--- config.mk ---
export PLATFORM = asap7
export DESIGN_NAME = tetris_piece_queue
export DESIGN_NICKNAME = d
export VERILOG_FILES = /design/src/rtl/tetris_pkg.sv /design/src/rtl/tetris_lfsr16.sv /design/src/rtl/tetris_piece_queue.sv
export SDC_FILE = /design/constraint.sdc
export NUM_CORES = 1
export LEC_CHECK = 0
export BUFFER_PORTS_ARGS = -buffer_cell BUFx2_ASAP7_75t_R
export CAP_MARGIN = 5
export CORE_MARGIN = 2.5
export CORE_UTILIZATION = 40
export CORNER = BC
export CTS_CLUSTER_DIAMETER = 10
export DETAILED_ROUTE_END_ITERATION = 10
export GPL_TIMING_DRIVEN = 0
export PLACE_DENSITY = 0.66
export SYNTH_ARGS = -nofsm -noshare
export SYNTH_HDL_FRONTEND = slang
export SYNTH_SLANG_ARGS = --single-unit
--- constraint.sdc ---
# times in ps, capacitances in fF
create_clock -name clk -period 630 [get_ports clk]
set_input_delay 126 -clock clk [delete_from_list [all_inputs] [get_ports clk]]
set_output_delay 126 -clock clk [all_outputs]
set_load 1 [all_outputs]
--- src/rtl/tetris_pkg.sv ---
// rtl/tetris_pkg.sv - shared piece types, generator modes and spawn helper
package tetris_pkg;

    typedef enum logic [2:0] {
        PIECE_I = 3'd0,
        PIECE_O = 3'd1,
        PIECE_T = 3'd2,
        PIECE_L = 3'd3,
        PIECE_J = 3'd4,
        PIECE_S = 3'd5,
        PIECE_Z = 3'd6
    } piece_type_t;

    typedef enum logic [1:0] {
        ROT_0   = 2'd0,
        ROT_90  = 2'd1,
        ROT_180 = 2'd2,
        ROT_270 = 2'd3
    } rotation_t;

    typedef struct packed {
        piece_type_t ptype;
        rotation_t   rot;
        logic [3:0]  x;
        logic [4:0]  y;
    } active_piece_t;

    typedef enum logic [1:0] {
        GEN_BAG    = 2'd0,
        GEN_RANDOM = 2'd1,
        GEN_CYCLE  = 2'd2
    } gen_mode_t;

    localparam int NUM_PIECE_TYPES = 7;

    function automatic active_piece_t spawn_piece(input piece_type_t t,
                                                  input logic [3:0] x,
                                                  input logic [4:0] y);
        active_piece_t p;
        p.ptype = t;
        p.rot   = ROT_0;
        p.x     = x;
        p.y     = y;
        return p;
    endfunction

endpackage

--- src/rtl/tetris_lfsr16.sv ---
// rtl/tetris_lfsr16.sv - 16-bit Galois LFSR (taps 0xB400) with entropy injection
module tetris_lfsr16 #(
    parameter logic [15:0] SEED = 16'hACE1
) (
    input  logic        clk,
    input  logic        reset,
    input  logic        entropy_i,
    output logic [15:0] lfsr_o
);
    logic [15:0] r_lfsr;
    logic [15:0] w_step;
    logic [15:0] w_next;

    always_comb begin
        w_step = {1'b0, r_lfsr[15:1]} ^ (r_lfsr[0] ? 16'hB400 : 16'h0000);
        w_next = w_step ^ {15'b0, entropy_i};
        // Entropy can cancel the state to zero, which would lock the register
        if (w_next == 16'h0000) w_next = SEED;
    end

    always_ff @(posedge clk) begin
        if (reset) r_lfsr <= SEED;
        else       r_lfsr <= w_next;
    end

    assign lfsr_o = r_lfsr;
endmodule

--- src/rtl/tetris_piece_queue.sv ---
// rtl/tetris_piece_queue.sv - piece generator feeding a head + preview shift queue
module tetris_piece_queue
    import tetris_pkg::*;
#(
    parameter int          NUM_TYPES     = NUM_PIECE_TYPES,
    parameter int          PREVIEW_DEPTH = 3,
    parameter gen_mode_t   GEN_MODE      = GEN_BAG,
    parameter logic [15:0] LFSR_SEED     = 16'hACE1,
    parameter logic [3:0]  SPAWN_X       = 4'd3,
    parameter logic [4:0]  SPAWN_Y       = 5'd0
) (
    input  logic                          clk,
    input  logic                          reset,
    input  logic                          entropy_i,
    input  logic                          pop_i,
    output logic                          valid_o,
    output active_piece_t                 piece_o,
    output logic [PREVIEW_DEPTH-1:0][2:0] preview_o,
    output logic [2:0]                    bag_left_o,
    output logic [15:0]                   dealt_cnt_o
);
    localparam int         QLEN      = PREVIEW_DEPTH + 1;
    localparam logic [6:0] FULL_MASK = 7'((1 << NUM_TYPES) - 1);

    typedef enum logic {S_FILL, S_READY} state_t;
    typedef struct packed {
        logic [2:0] pick;
        logic [6:0] mask;
    } draw_t;

    function automatic draw_t draw(input logic [15:0] lfsr, input logic [6:0] mask,
                                   input logic [2:0] cyc);
        logic [2:0] cand;
        logic [6:0] tmp;
        logic       found;
        int         idx;
        draw_t      d;
        cand = lfsr[2:0];
        // A third pass is only ever taken when NUM_TYPES is 2
        for (int r = 0; r < 3; r++)
            if (cand >= 3'(NUM_TYPES)) cand = cand - 3'(NUM_TYPES);
        d.pick = cand;
        d.mask = mask;
        found  = 1'b0;
        if (GEN_MODE == GEN_CYCLE) begin
            d.pick = cyc;
        end else if (GEN_MODE == GEN_BAG) begin
            for (int k = 0; k < NUM_TYPES; k++) begin
                idx = int'(cand) + k;
                if (idx >= NUM_TYPES) idx = idx - NUM_TYPES;
                tmp = mask >> idx;
                if (!found && tmp[0]) begin
                    found  = 1'b1;
                    d.pick = 3'(idx);
                end
            end
            d.mask = mask & ~(7'd1 << d.pick);
            if (d.mask == 7'd0) d.mask = FULL_MASK;
        end
        return d;
    endfunction

    function automatic logic [2:0] popcount(input logic [6:0] m);
        logic [2:0] cnt;
        logic [6:0] tmp;
        cnt = 3'd0;
        for (int i = 0; i < 7; i++) begin
            tmp = m >> i;
            cnt = cnt + {2'b00, tmp[0]};
        end
        return cnt;
    endfunction

    logic [15:0]   w_lfsr;
    draw_t         w_draw;
    logic          w_take;

    state_t        r_state;
    logic [2:0]    r_count;
    logic [2:0]    r_q [QLEN];
    logic [6:0]    r_mask;
    logic [2:0]    r_cyc;
    logic          r_valid;
    active_piece_t r_piece;
    logic [15:0]   r_dealt;
    logic [2:0]    r_bag_left;

    tetris_lfsr16 #(.SEED(LFSR_SEED)) u_lfsr (
        .clk       (clk),
        .reset     (reset),
        .entropy_i (entropy_i),
        .lfsr_o    (w_lfsr)
    );

    always_comb begin
        w_draw = draw(w_lfsr, r_mask, r_cyc);
        w_take = (r_state == S_FILL) || pop_i;
    end

    always_ff @(posedge clk) begin
        if (reset) begin
            r_state    <= S_FILL;
            r_count    <= 3'd0;
            r_mask     <= FULL_MASK;
            r_cyc      <= 3'd0;
            r_valid    <= 1'b0;
            r_piece    <= '0;
            r_dealt    <= 16'd0;
            r_bag_left <= 3'd0;
            for (int i = 0; i < QLEN; i++) r_q[i] <= 3'd0;
        end else begin
            if (w_take) begin
                r_mask <= w_draw.mask;
                r_cyc  <= (r_cyc == 3'(NUM_TYPES - 1)) ? 3'd0 : r_cyc + 3'd1;
            end
            r_bag_left <= (GEN_MODE == GEN_BAG) ? popcount(w_take ? w_draw.mask : r_mask) : 3'd0;
            case (r_state)
                S_FILL: begin
                    for (int i = 0; i < QLEN; i++)
                        if (i == int'(r_count)) r_q[i] <= w_draw.pick;
                    if (r_count == 3'd0)
                        r_piece <= spawn_piece(piece_type_t'(w_draw.pick), SPAWN_X, SPAWN_Y);
                    r_count <= r_count + 3'd1;
                    if (r_count == 3'(QLEN - 1)) begin
                        r_state <= S_READY;
                        r_valid <= 1'b1;
                    end
                end
                S_READY: begin
                    if (pop_i) begin
                        for (int i = 0; i < QLEN - 1; i++) r_q[i] <= r_q[i+1];
                        r_q[QLEN-1] <= w_draw.pick;
                        r_piece     <= spawn_piece(piece_type_t'(r_q[1]), SPAWN_X, SPAWN_Y);
                        r_dealt     <= r_dealt + 16'd1;
                    end
                end
                default: r_state <= S_FILL;
            endcase
        end
    end

    always_comb begin
        for (int i = 0; i < PREVIEW_DEPTH; i++) preview_o[i] = r_q[i+1];
    end

    assign valid_o     = r_valid;
    assign piece_o     = r_piece;
    assign bag_left_o  = r_bag_left;
    assign dealt_cnt_o = r_dealt;
endmodule
==> qor.yml, run 1 <==
status: "finished clean"
clk_latency_ps: 46
initial_core_util_pct: 41.7
finalCritPeriodShare_pct: 89.4
cts_tree: "done"
instances_no_fill: 631
dieHeight_um: 17.3
dr.max_layer_used: "M5"
rsz0062_at_grt: "no"
gp_congestion: 0.579
synth-xor-area-share_pct: 4.27
drtIter0Drc: 160
gr-total-overflow: 0
leakagePower_nw: 44.7
cp_max_fo: 10
final.min_clock_period_ps: 563
synth_compound_area_share_pct: 26.5
synthToLayoutAreaGrowth_pct: 13.9
drv_cap: 0
ys_warn_count: 1
vias: 4593
diodes: 0
ys_types: 47
cp_slowest_cell: "DFFHQNx1"
syn_area_um2: 60.4
total_power_mw: 0.567
dp_slack_ps: 69.5
syn_inst: 482
clkTransAtPathRegs_ps: 18
cts_setup_buffers: 0
yosys-top-cells-count: "60 x DFFHQNx1, 54 x INVx1, 34 x AND2x2"
drc: 0
synth_fa_ha_area_share_pct: 1.35
synth_comb_area_leader: "simple AND/OR/NAND/NOR gates"
startpoint: "u_lfsr.lfsr_o[1]"
wirelength_um: 1300
post_drt_via_cell_ratio: 7.28
p_per_area_mw_per_mm2: 8240
synth-simple-area-share_pct: 28.9
final_max_slew_viol_count: 0
slowest_delay_ps: 45
ys_seq_area_share_pct: 29.0
setup_violations: 0
cts_max_path_buffers: 2
avgSynthCellArea_um2: 0.125
synth_top_area_share_pct: 29.0
final_nets: 546
drive_gt1_share_pct: 37.2
synth_most_common_cell: "DFFHQNx1"
place_area_um2: 66.0
num_rows: 44
worstPathCellList: "INVx1 > BUFx2 > AND2x2 > AO22x1 > AO221x1 > AND5x2 > AND2x4 > AOI221x1 > AND2x4 > AO33x2 > OA31x2 > BUFx6f > AO32x1 > FAx1 > INVx1 > FAx1 > INVx1 > FAx1 > INVx1 > FAx1 > NOR2x1"
r2r_start: "u_lfsr.lfsr_o[1]"
die_x_um: 17.3
start_kind: "flop"
min_from: "u_lfsr.lfsr_o[12]"
cts_made_buffers: 9
port_buffers: 37
cp_data_required_time_ps: 667
min-delay-path-class: "reg -> reg"
routedWlPerCell_um: 2.06
coreArea_um2: 145
endpoint_kind: "flop"
route.m4.wl_um: 155
grt.total_usage_pct: 5.22
cts_resized: 0
ys_async_sr_fraction_pct: 0
vdd_drop_max_v: 0.00243
root_buffer: "BUFx4"
fin_ws_ps: 66.9
grt_pass1_wl_um: 2070
slew-limit-headroom_pct: 80.6
whs_ps: 31.4
finClkSkew_ps: 2.98
io_pins: 47
tightest_slew_ps: 62.2
fmax_mhz: 1780
dpl.hpwl_um: 996
wl_m2_um: 458
firstDrtPassIters: 4
worstPathArrival_ps: 600
grt_max_degree: 12
dp_cells: 615
die-area_um2: 299
dr_wl_m3_um: 662
synth.area.top_cells: "DFFHQNx1 29%, AND2x2 4.9%, NAND2x1 4.1%, INVx1 3.9%, AND3x1 3.6%"
fin_area_um2: 68.8
ant_nets: 0
htree_levels: 3
postCtsHoldBufs: 0
path_delay_family: "compound AO/OA/AOI/OAI gates"
crit_buf_inv: 6
cts_sinks: 60
fin_tns_setup_ps: 0
yosys.area.top_type: "DFFHQNx1"
finalHoldViolations: 0
ys_ff_latch: 60
critPathKind: "reg -> reg"
first_global_vias: 4157
synth-main-ff-cell: "DFFHQNx1"
final_core_util_pct: 47.4
-- cell usage in the layout (no fill, tap or decap), drive strengths merged, types with 2 or more instances in the layout --
master,netlist,routed
NOR2,23,23
NAND2,28,28
AND2,37,37
XOR2,5,5
NOR3,2,2
OAI21,9,9
BUF,42,94
AO221,11,11
OA211,9,9
AO22,5,5
TIELO,1,9
AO21,22,22
AND3,26,26
OR3,25,25
AND4,15,15
AOI221,7,7
AO31,7,7
INV,55,56
AO32,9,9
AND5,5,5
FA,4,4
DFFHQN,60,60
AOI21,5,5
XNOR2,11,11
OR2,9,9
OA22,6,6
AOI211,2,2
OR4,11,11
OAI22,10,10
OA21,14,14
-- report_power, final --
group | leakage [nW] | internal (mW) | switching, mW
combinational | 32.8 | 0.0954 | 0.118
clock | 2.51 | 0.115 | 0.0589
sequential | 9.34 | 0.168 | 0.0111
total | 44.7 | 0.379 | 0.188
-- final cells by class --
| class | instances | area, µm² |
|---|---|---|
| fillers | 718 | 76.2 |
| clock inverters | 1 | 0.117 |
| clock buffers | 15 | 2.65 |
| flip-flops and latches | 60 | 17.5 |
| plain buffers | 42 | 3.60 |
| multi-input cells | 324 | 36.8 |
| inverters | 55 | 2.43 |
| well taps | 88 | 2.57 |
| repair buffers | 37 | 2.70 |
| tie cells | 9 | 0.394 |
-- state kept, by name, indices dropped and copies added, names as in the netlist --
| register | count |
|---|---|
| bag_left_o | 3 |
| dealt_cnt_o | 16 |
| piece_o | 4 |
| r_count | 3 |
| r_mask | 7 |
| r_q | 9 |
| r_state | 1 |
| u_lfsr.lfsr_o | 16 |
| valid_o | 1 |
-- cells by family (layout without fill, tap and decap cells) --
group	Yosys count	in the layout
buffers and inverters	97	150
flip-flops	60	60
adder cells (fa/ha/maj)	4	4
AND/OR/NAND/NOR	183	183
XOR/XNOR	16	16
other	1	9
AO/OA/AOI/OAI	121	121
-- metal layers --
layer  track usage (%)  vias up
M4                2.39       41
M3                10.8      301
M6                   0        0
M7                   0        -
M5                1.08        0
M2                10.8     2460
M1                   -     1791
-- final timing paths --
kind / slack, ps / to / cells after the start
max: 67 / bag_left_o[1] / 21
min: 31 / u_lfsr.lfsr_o[11] / 1
max reg2reg: 67 / bag_left_o[1] / 21
min reg2reg: 31 / u_lfsr.lfsr_o[11] / 1
(Power assumes the default switching activity.)
==> run 2: changes to the inputs <==
--- a/config.mk
+++ b/config.mk
@@ -13,7 +13,9 @@
 export CTS_CLUSTER_DIAMETER = 10
 export DETAILED_ROUTE_END_ITERATION = 10
 export GPL_TIMING_DRIVEN = 0
-export PLACE_DENSITY = 0.66
+export PLACE_DENSITY = 0.65
 export SYNTH_ARGS = -nofsm -noshare
 export SYNTH_HDL_FRONTEND = slang
+export SYNTH_HIERARCHICAL = 1
+export SYNTH_MINIMUM_KEEP_SIZE = 0
 export SYNTH_SLANG_ARGS = --single-unit
==> run 2 against run 1 <==
Register-to-register slack worse by 15 ps; via count down 2.2%; synthesized cell count up 3.9%; critical path type unchanged; utilization down 0.90 points; die area up 3.2%; non-clock buffer count up 2; largest cell class unchanged; setup slack worse by 15 ps; critical endpoint unchanged; clock power down 33%.
==> qor.yml, run 2 <==
status: "finished clean"
slowest_delay_ps: 38
vdd_drop_max_v: 0.00160
post_drt_via_cell_ratio: 6.90
min_from: "u_lfsr/lfsr_o[4]"
diodes: 0
die-area_um2: 308
endpoint_kind: "flop"
drive_gt1_share_pct: 40.3
gp_congestion: 0.555
final_common_cell: "BUFx2"
fmax_mhz: 1730
finClkSkew_ps: 4.21
avgSynthCellArea_um2: 0.126
worstPathArrival_ps: 616
first_global_vias: 4210
leakagePower_nw: 46.7
clk_latency_ps: 46
final_nets: 565
num_rows: 45
firstDrtPassIters: 3
cts_tree: "done"
finalCritPeriodShare_pct: 91.8
fin_tns_setup_ps: 0
use_m3_pct: 10.5
hold_path_end: "u_lfsr/lfsr_o[3]"
cp_data_required_time_ps: 667
cts_resized: 0
htree_levels: 3
dieHeight_um: 17.6
cts_setup_buffers: 0
grt_pass1_wl_um: 2100
cp_slowest_cell: "DFFHQNx1"
io_pins: 47
routedWlPerCell_um: 2.01
r2r_start: "u_lfsr/lfsr_o[0]"
synthToLayoutAreaGrowth_pct: 11.8
finalHoldViolations: 0
initial_core_util_pct: 41.6
wirelength_um: 1310
grt.total_usage_pct: 5.19
final.min_clock_period_ps: 578
worstPathCellList: "BUFx6f > INVx1 > BUFx2 > INVx2 > BUFx2 > AO22x1 > AO221x2 > OA31x2 > AO32x1 > OR4x1 > AO21x2 > NAND2x2 > AO33x2 > OA31x2 > BUFx6f > AO21x2 > FAx1 > INVx1 > FAx1 > INVx1 > FAx1 > INVx1 > FAx1 > NOR2x1"
hold_path_depth: 1
cp_max_fo: 10
port_buffers: 37
cts_made_buffers: 9
syn_inst: 501
gr-total-overflow: 0
drc: 0
postCtsHoldBufs: 0
syn_area_um2: 63.1
whs_ps: 36.1
fillerInstances: 764
min-delay-path-class: "reg -> reg"
slew-limit-headroom_pct: 79.1
rrSetupSlack_ps: 52
start_kind: "flop"
final_cell_mix: "65 x BUFx2, 60 x INVx1, 60 x DFFHQNx1"
cts_max_path_buffers: 2
dpl.hpwl_um: 1020
grt_max_degree: 11
cts_sinks: 60
drv_cap: 0
clkTransAtPathRegs_ps: 15
final_max_slew_viol_count: 0
multi_input_area_um2: 37.9
die_x_um: 17.6
ys_warn_count: 33
regArea_um2: 17.5
critPathKind: "reg -> reg"
p_per_area_mw_per_mm2: 6780
drtIter0Drc: 73
vias: 4491
ant_nets: 0
grt_busiest_layer: "M2"
ff2ff_path_depth: 24
grt_use_m2_pct: 11.3
root_buffer: "BUFx4"
use_m4_pct: 1.97
rsz0062_at_grt: "no"
coreArea_um2: 152
r2r-end: "bag_left_o[1]"
tightest_slew_ps: 66.9
setup_violations: 0
## run 2: worst max path at each step
stage / slack, ps / cells past startpoint / startpoint / end
after floorplan: 87 / 27 / u_lfsr/lfsr_o[0] / bag_left_o[1]
after global placement: 57 / 27 / u_lfsr/lfsr_o[0] / bag_left_o[1]
after detailed placement: 54 / 27 / u_lfsr/lfsr_o[0] / bag_left_o[1]
after CTS: 54 / 24 / u_lfsr/lfsr_o[0] / bag_left_o[1]
after global routing: 29 / 24 / u_lfsr/lfsr_o[0] / bag_left_o[1]
final: 52 / 24 / u_lfsr/lfsr_o[0] / bag_left_o[1]
## run 2: final cells by class
| type | instances | share of cell area, % |
|---|---|---|
| multi-input cells | 332 | 53.7 |
| flip-flops and latches | 60 | 24.8 |
| plain buffers | 44 | 6.68 |
| inverters | 64 | 4.20 |
| repair buffers | 37 | 3.82 |
| well taps | 90 | 3.72 |
| clock buffers | 15 | 2.50 |
| tie cells | 9 | 0.558 |
## run 2: per-layer routing
metal	vias to the layer above	wire, µm
M1	1802	-
M6	0	0
M5	0	38
M2	2437	515
M3	211	639
M4	41	115
M7	-	0
## run 2: stage by stage
| stage | setup slack [ps] | area [µm²] | instances | util, % | power (mW) |
|---|---|---|---|---|---|
| after floorplan | 87.3 | 63.4 | 509 | - | 0.341 |
| after global placement | 57.2 | 68.8 | 636 | 45.4 | 0.366 |
| after detailed placement | 54.0 | 68.8 | 636 | 45.4 | 0.366 |
| after CTS | 53.9 | 70.5 | 651 | 46.5 | 0.481 |
| after global routing | 28.6 | 70.5 | 651 | 46.5 | 0.494 |
| final | 51.7 | 70.5 | 651 | 46.5 | 0.478 |
## run 2: worst max-delay path, delay by kind of cell, from the launching register on
| family | cells | cell delay [ps] |
|---|---|---|
| adders and majority gates | 4 | 109 |
| AOI/OAI and AO/OA | 8 | 217 |
| buffers and inverters | 9 | 139 |
| DFF | 1 | 38 |
| and+or+nand+nor | 3 | 58 |
## run 2: power breakdown
| group | internal (mW) | total, mW | switching (mW) | leakage, nW |
|---|---|---|---|---|
| logic | 0.0866 | 0.188 | 0.101 | 36.0 |
| registers | 0.165 | 0.173 | 0.00833 | 9.33 |
| clock network | 0.0668 | 0.117 | 0.0502 | 1.40 |
| total | 0.318 | 0.478 | 0.160 | 46.7 |
==> run 3: changes to the inputs <==
--- a/config.mk
+++ b/config.mk
@@ -5,8 +5,10 @@
 export SDC_FILE = /design/constraint.sdc
 export NUM_CORES = 1
 export LEC_CHECK = 0
+export ABC_AREA = 0
 export BUFFER_PORTS_ARGS = -buffer_cell BUFx2_ASAP7_75t_R
 export CAP_MARGIN = 5
+export CORE_ASPECT_RATIO = 1.75
 export CORE_MARGIN = 2.5
 export CORE_UTILIZATION = 40
 export CORNER = BC
@@ -14,6 +16,7 @@
 export DETAILED_ROUTE_END_ITERATION = 10
 export GPL_TIMING_DRIVEN = 0
 export PLACE_DENSITY = 0.65
+export SKIP_CTS_REPAIR_TIMING = 1
 export SYNTH_ARGS = -nofsm -noshare
 export SYNTH_HDL_FRONTEND = slang
 export SYNTH_HIERARCHICAL = 1
==> run 3 against run 2 <==
Clock skew decreased by 2.0 ps; final area up 2.4%; worst hold slack lost 1.0 ps; sequential power hardly changed; critical endpoint unchanged; global-route usage is 0.13 points higher; sequential share of layout area shrank 0.58 points; clock-buffer cell count unchanged; critical path depth is 3 higher; via count increased by 0.53%.
==> qor.yml, run 3 (synthesis results as in run 2) <==
critPathKind: "reg -> reg"
cp_max_fo: 10
p_comb_share_pct: 35.8
die-area_um2: 313
route.m4.wl_um: 105
seq_power_share_pct: 33.1
setup_violations: 0
cts_tree: "done"
post_drt_via_cell_ratio: 6.63
final_cell_mix: "65 x BUFx2, 60 x INVx1, 60 x DFFHQNx1"
fin_area_um2: 72.2
tightest_slew_ps: 66.5
place_area_um2: 69.6
vdd_drop_max_v: 0.00228
cts_made_buffers: 9
cts_sinks: 60
cts_max_path_buffers: 2
cp_data_required_time_ps: 667
p_int_mw: 0.361
power_frac_clock_pct: 31.1
slew-limit-headroom_pct: 79.2
grt_pass1_wl_um: 2180
io_pins: 47
swShare_pct: 31.6
dpl.hpwl_um: 1100
final_common_cell: "BUFx2"
final.min_clock_period_ps: 579
drtIter0Drc: 110
initial_core_util_pct: 41.2
coreArea_um2: 153
clkTransAtPathRegs_ps: 10
final_max_slew_viol_count: 0
dr_wl_m3_um: 767
htree_levels: 3
ant_nets: 0
num_rows: 60
switchingPower_mw: 0.167
drv_cap: 0
clk_latency_ps: 47
endpoint_kind: "flop"
start_kind: "flop"
drive_gt1_share_pct: 40.3
fmax_mhz: 1730
finalHoldViolations: 0
firstDrtPassIters: 4
gp_congestion: 0.554
diodes: 0
root_buffer: "BUFx4"
status: "finished clean"
fin_tns_setup_ps: 0
routedWlPerCell_um: 2.02
die_x_um: 14.5
grt_max_degree: 11
port_buffers: 37
dieHeight_um: 21.6
worstPathArrival_ps: 616
finalCritPeriodShare_pct: 91.9
drc: 0
leakagePower_nw: 47.7
vias: 4515
finClkSkew_ps: 2.23
first_global_vias: 4367
gr-total-overflow: 0
wirelength_um: 1380
min-delay-path-class: "reg -> reg"
grt.total_usage_pct: 5.32
final_nets: 565
wl_m2_um: 431
p_per_area_mw_per_mm2: 7310
dr.max_layer_used: "M5"
rsz0062_at_grt: "no"
synthToLayoutAreaGrowth_pct: 14.5
[run 3: path summary, 6_finish.rpt]
check / start / end / slack, ps / cells after the start
worst max-delay path: u_lfsr/lfsr_o[0] / bag_left_o[1] / 51 / 27
worst min-delay path: u_lfsr/lfsr_o[15] / u_lfsr/lfsr_o[14] / 35 / 1
worst max register to register: u_lfsr/lfsr_o[0] / bag_left_o[1] / 51 / 27
worst min register to register: u_lfsr/lfsr_o[15] / u_lfsr/lfsr_o[14] / 35 / 1
[run 3: stage by stage]
step                util (%)  hold slack [ps]  std cells  setup slack (ps)  power [mW]
global placement        45.5             36.6        666              55.9       0.366
global route            47.2             36.2        681              30.4       0.544
finish                  47.2             35.1        681              50.8       0.528
floorplan                  -             35.1        509              87.3       0.341
detailed placement      45.5             36.7        666              51.4       0.367
CTS                     47.2             35.8        681              52.0       0.530
[run 3: power by group through the flow]
stage	combinational, mW	clock (mW)	sequential (mW)
floorplan	0.163	0	0.177
global placement	0.188	0	0.178
detailed placement	0.189	0	0.178
CTS	0.189	0.166	0.175
global route	0.198	0.171	0.175
finish	0.189	0.164	0.175
[run 3: worst max-delay path: stages, from the launching register on]
cell      delay, ps
DFFHQNx1         38
BUFx6f           17
INVx1             6
BUFx2            20
BUFx6f           20
NAND3x2          16
AOI21x1          11
OR3x1            24
OAI21x1          17
BUFx6f           20
AND4x1           26
AND2x2           26
AND3x1           23
OA31x2           22
BUFx6f           17
AOI211x1          8
AO33x2           30
OA31x2           24
BUFx6f           19
AO21x2           19
FAx1             30
INVx1            13
FAx1             28
INVx1            12
FAx1             17
INVx1            12
FAx1             36
NOR2x1           10
[run 3: layer usage]
layer	vias to the layer above	GRT usage, %
M5	0	2.23
M2	2444	8.90
M6	0	0
M3	212	12.5
M1	1802	-
M4	57	1.91
M7	-	0
[run 3: final cells by class]
cell class | count | area (µm²)
Tie cell | 9 | 0.394
Inverter | 64 | 2.96
Buffer | 44 | 4.71
Tap cell | 120 | 3.50
Sequential cell | 60 | 17.5
Multi-Input combinational cell | 332 | 37.9
Fill cell | 777 | 80.9
Timing Repair Buffer | 37 | 2.70
Clock buffer | 15 | 2.58
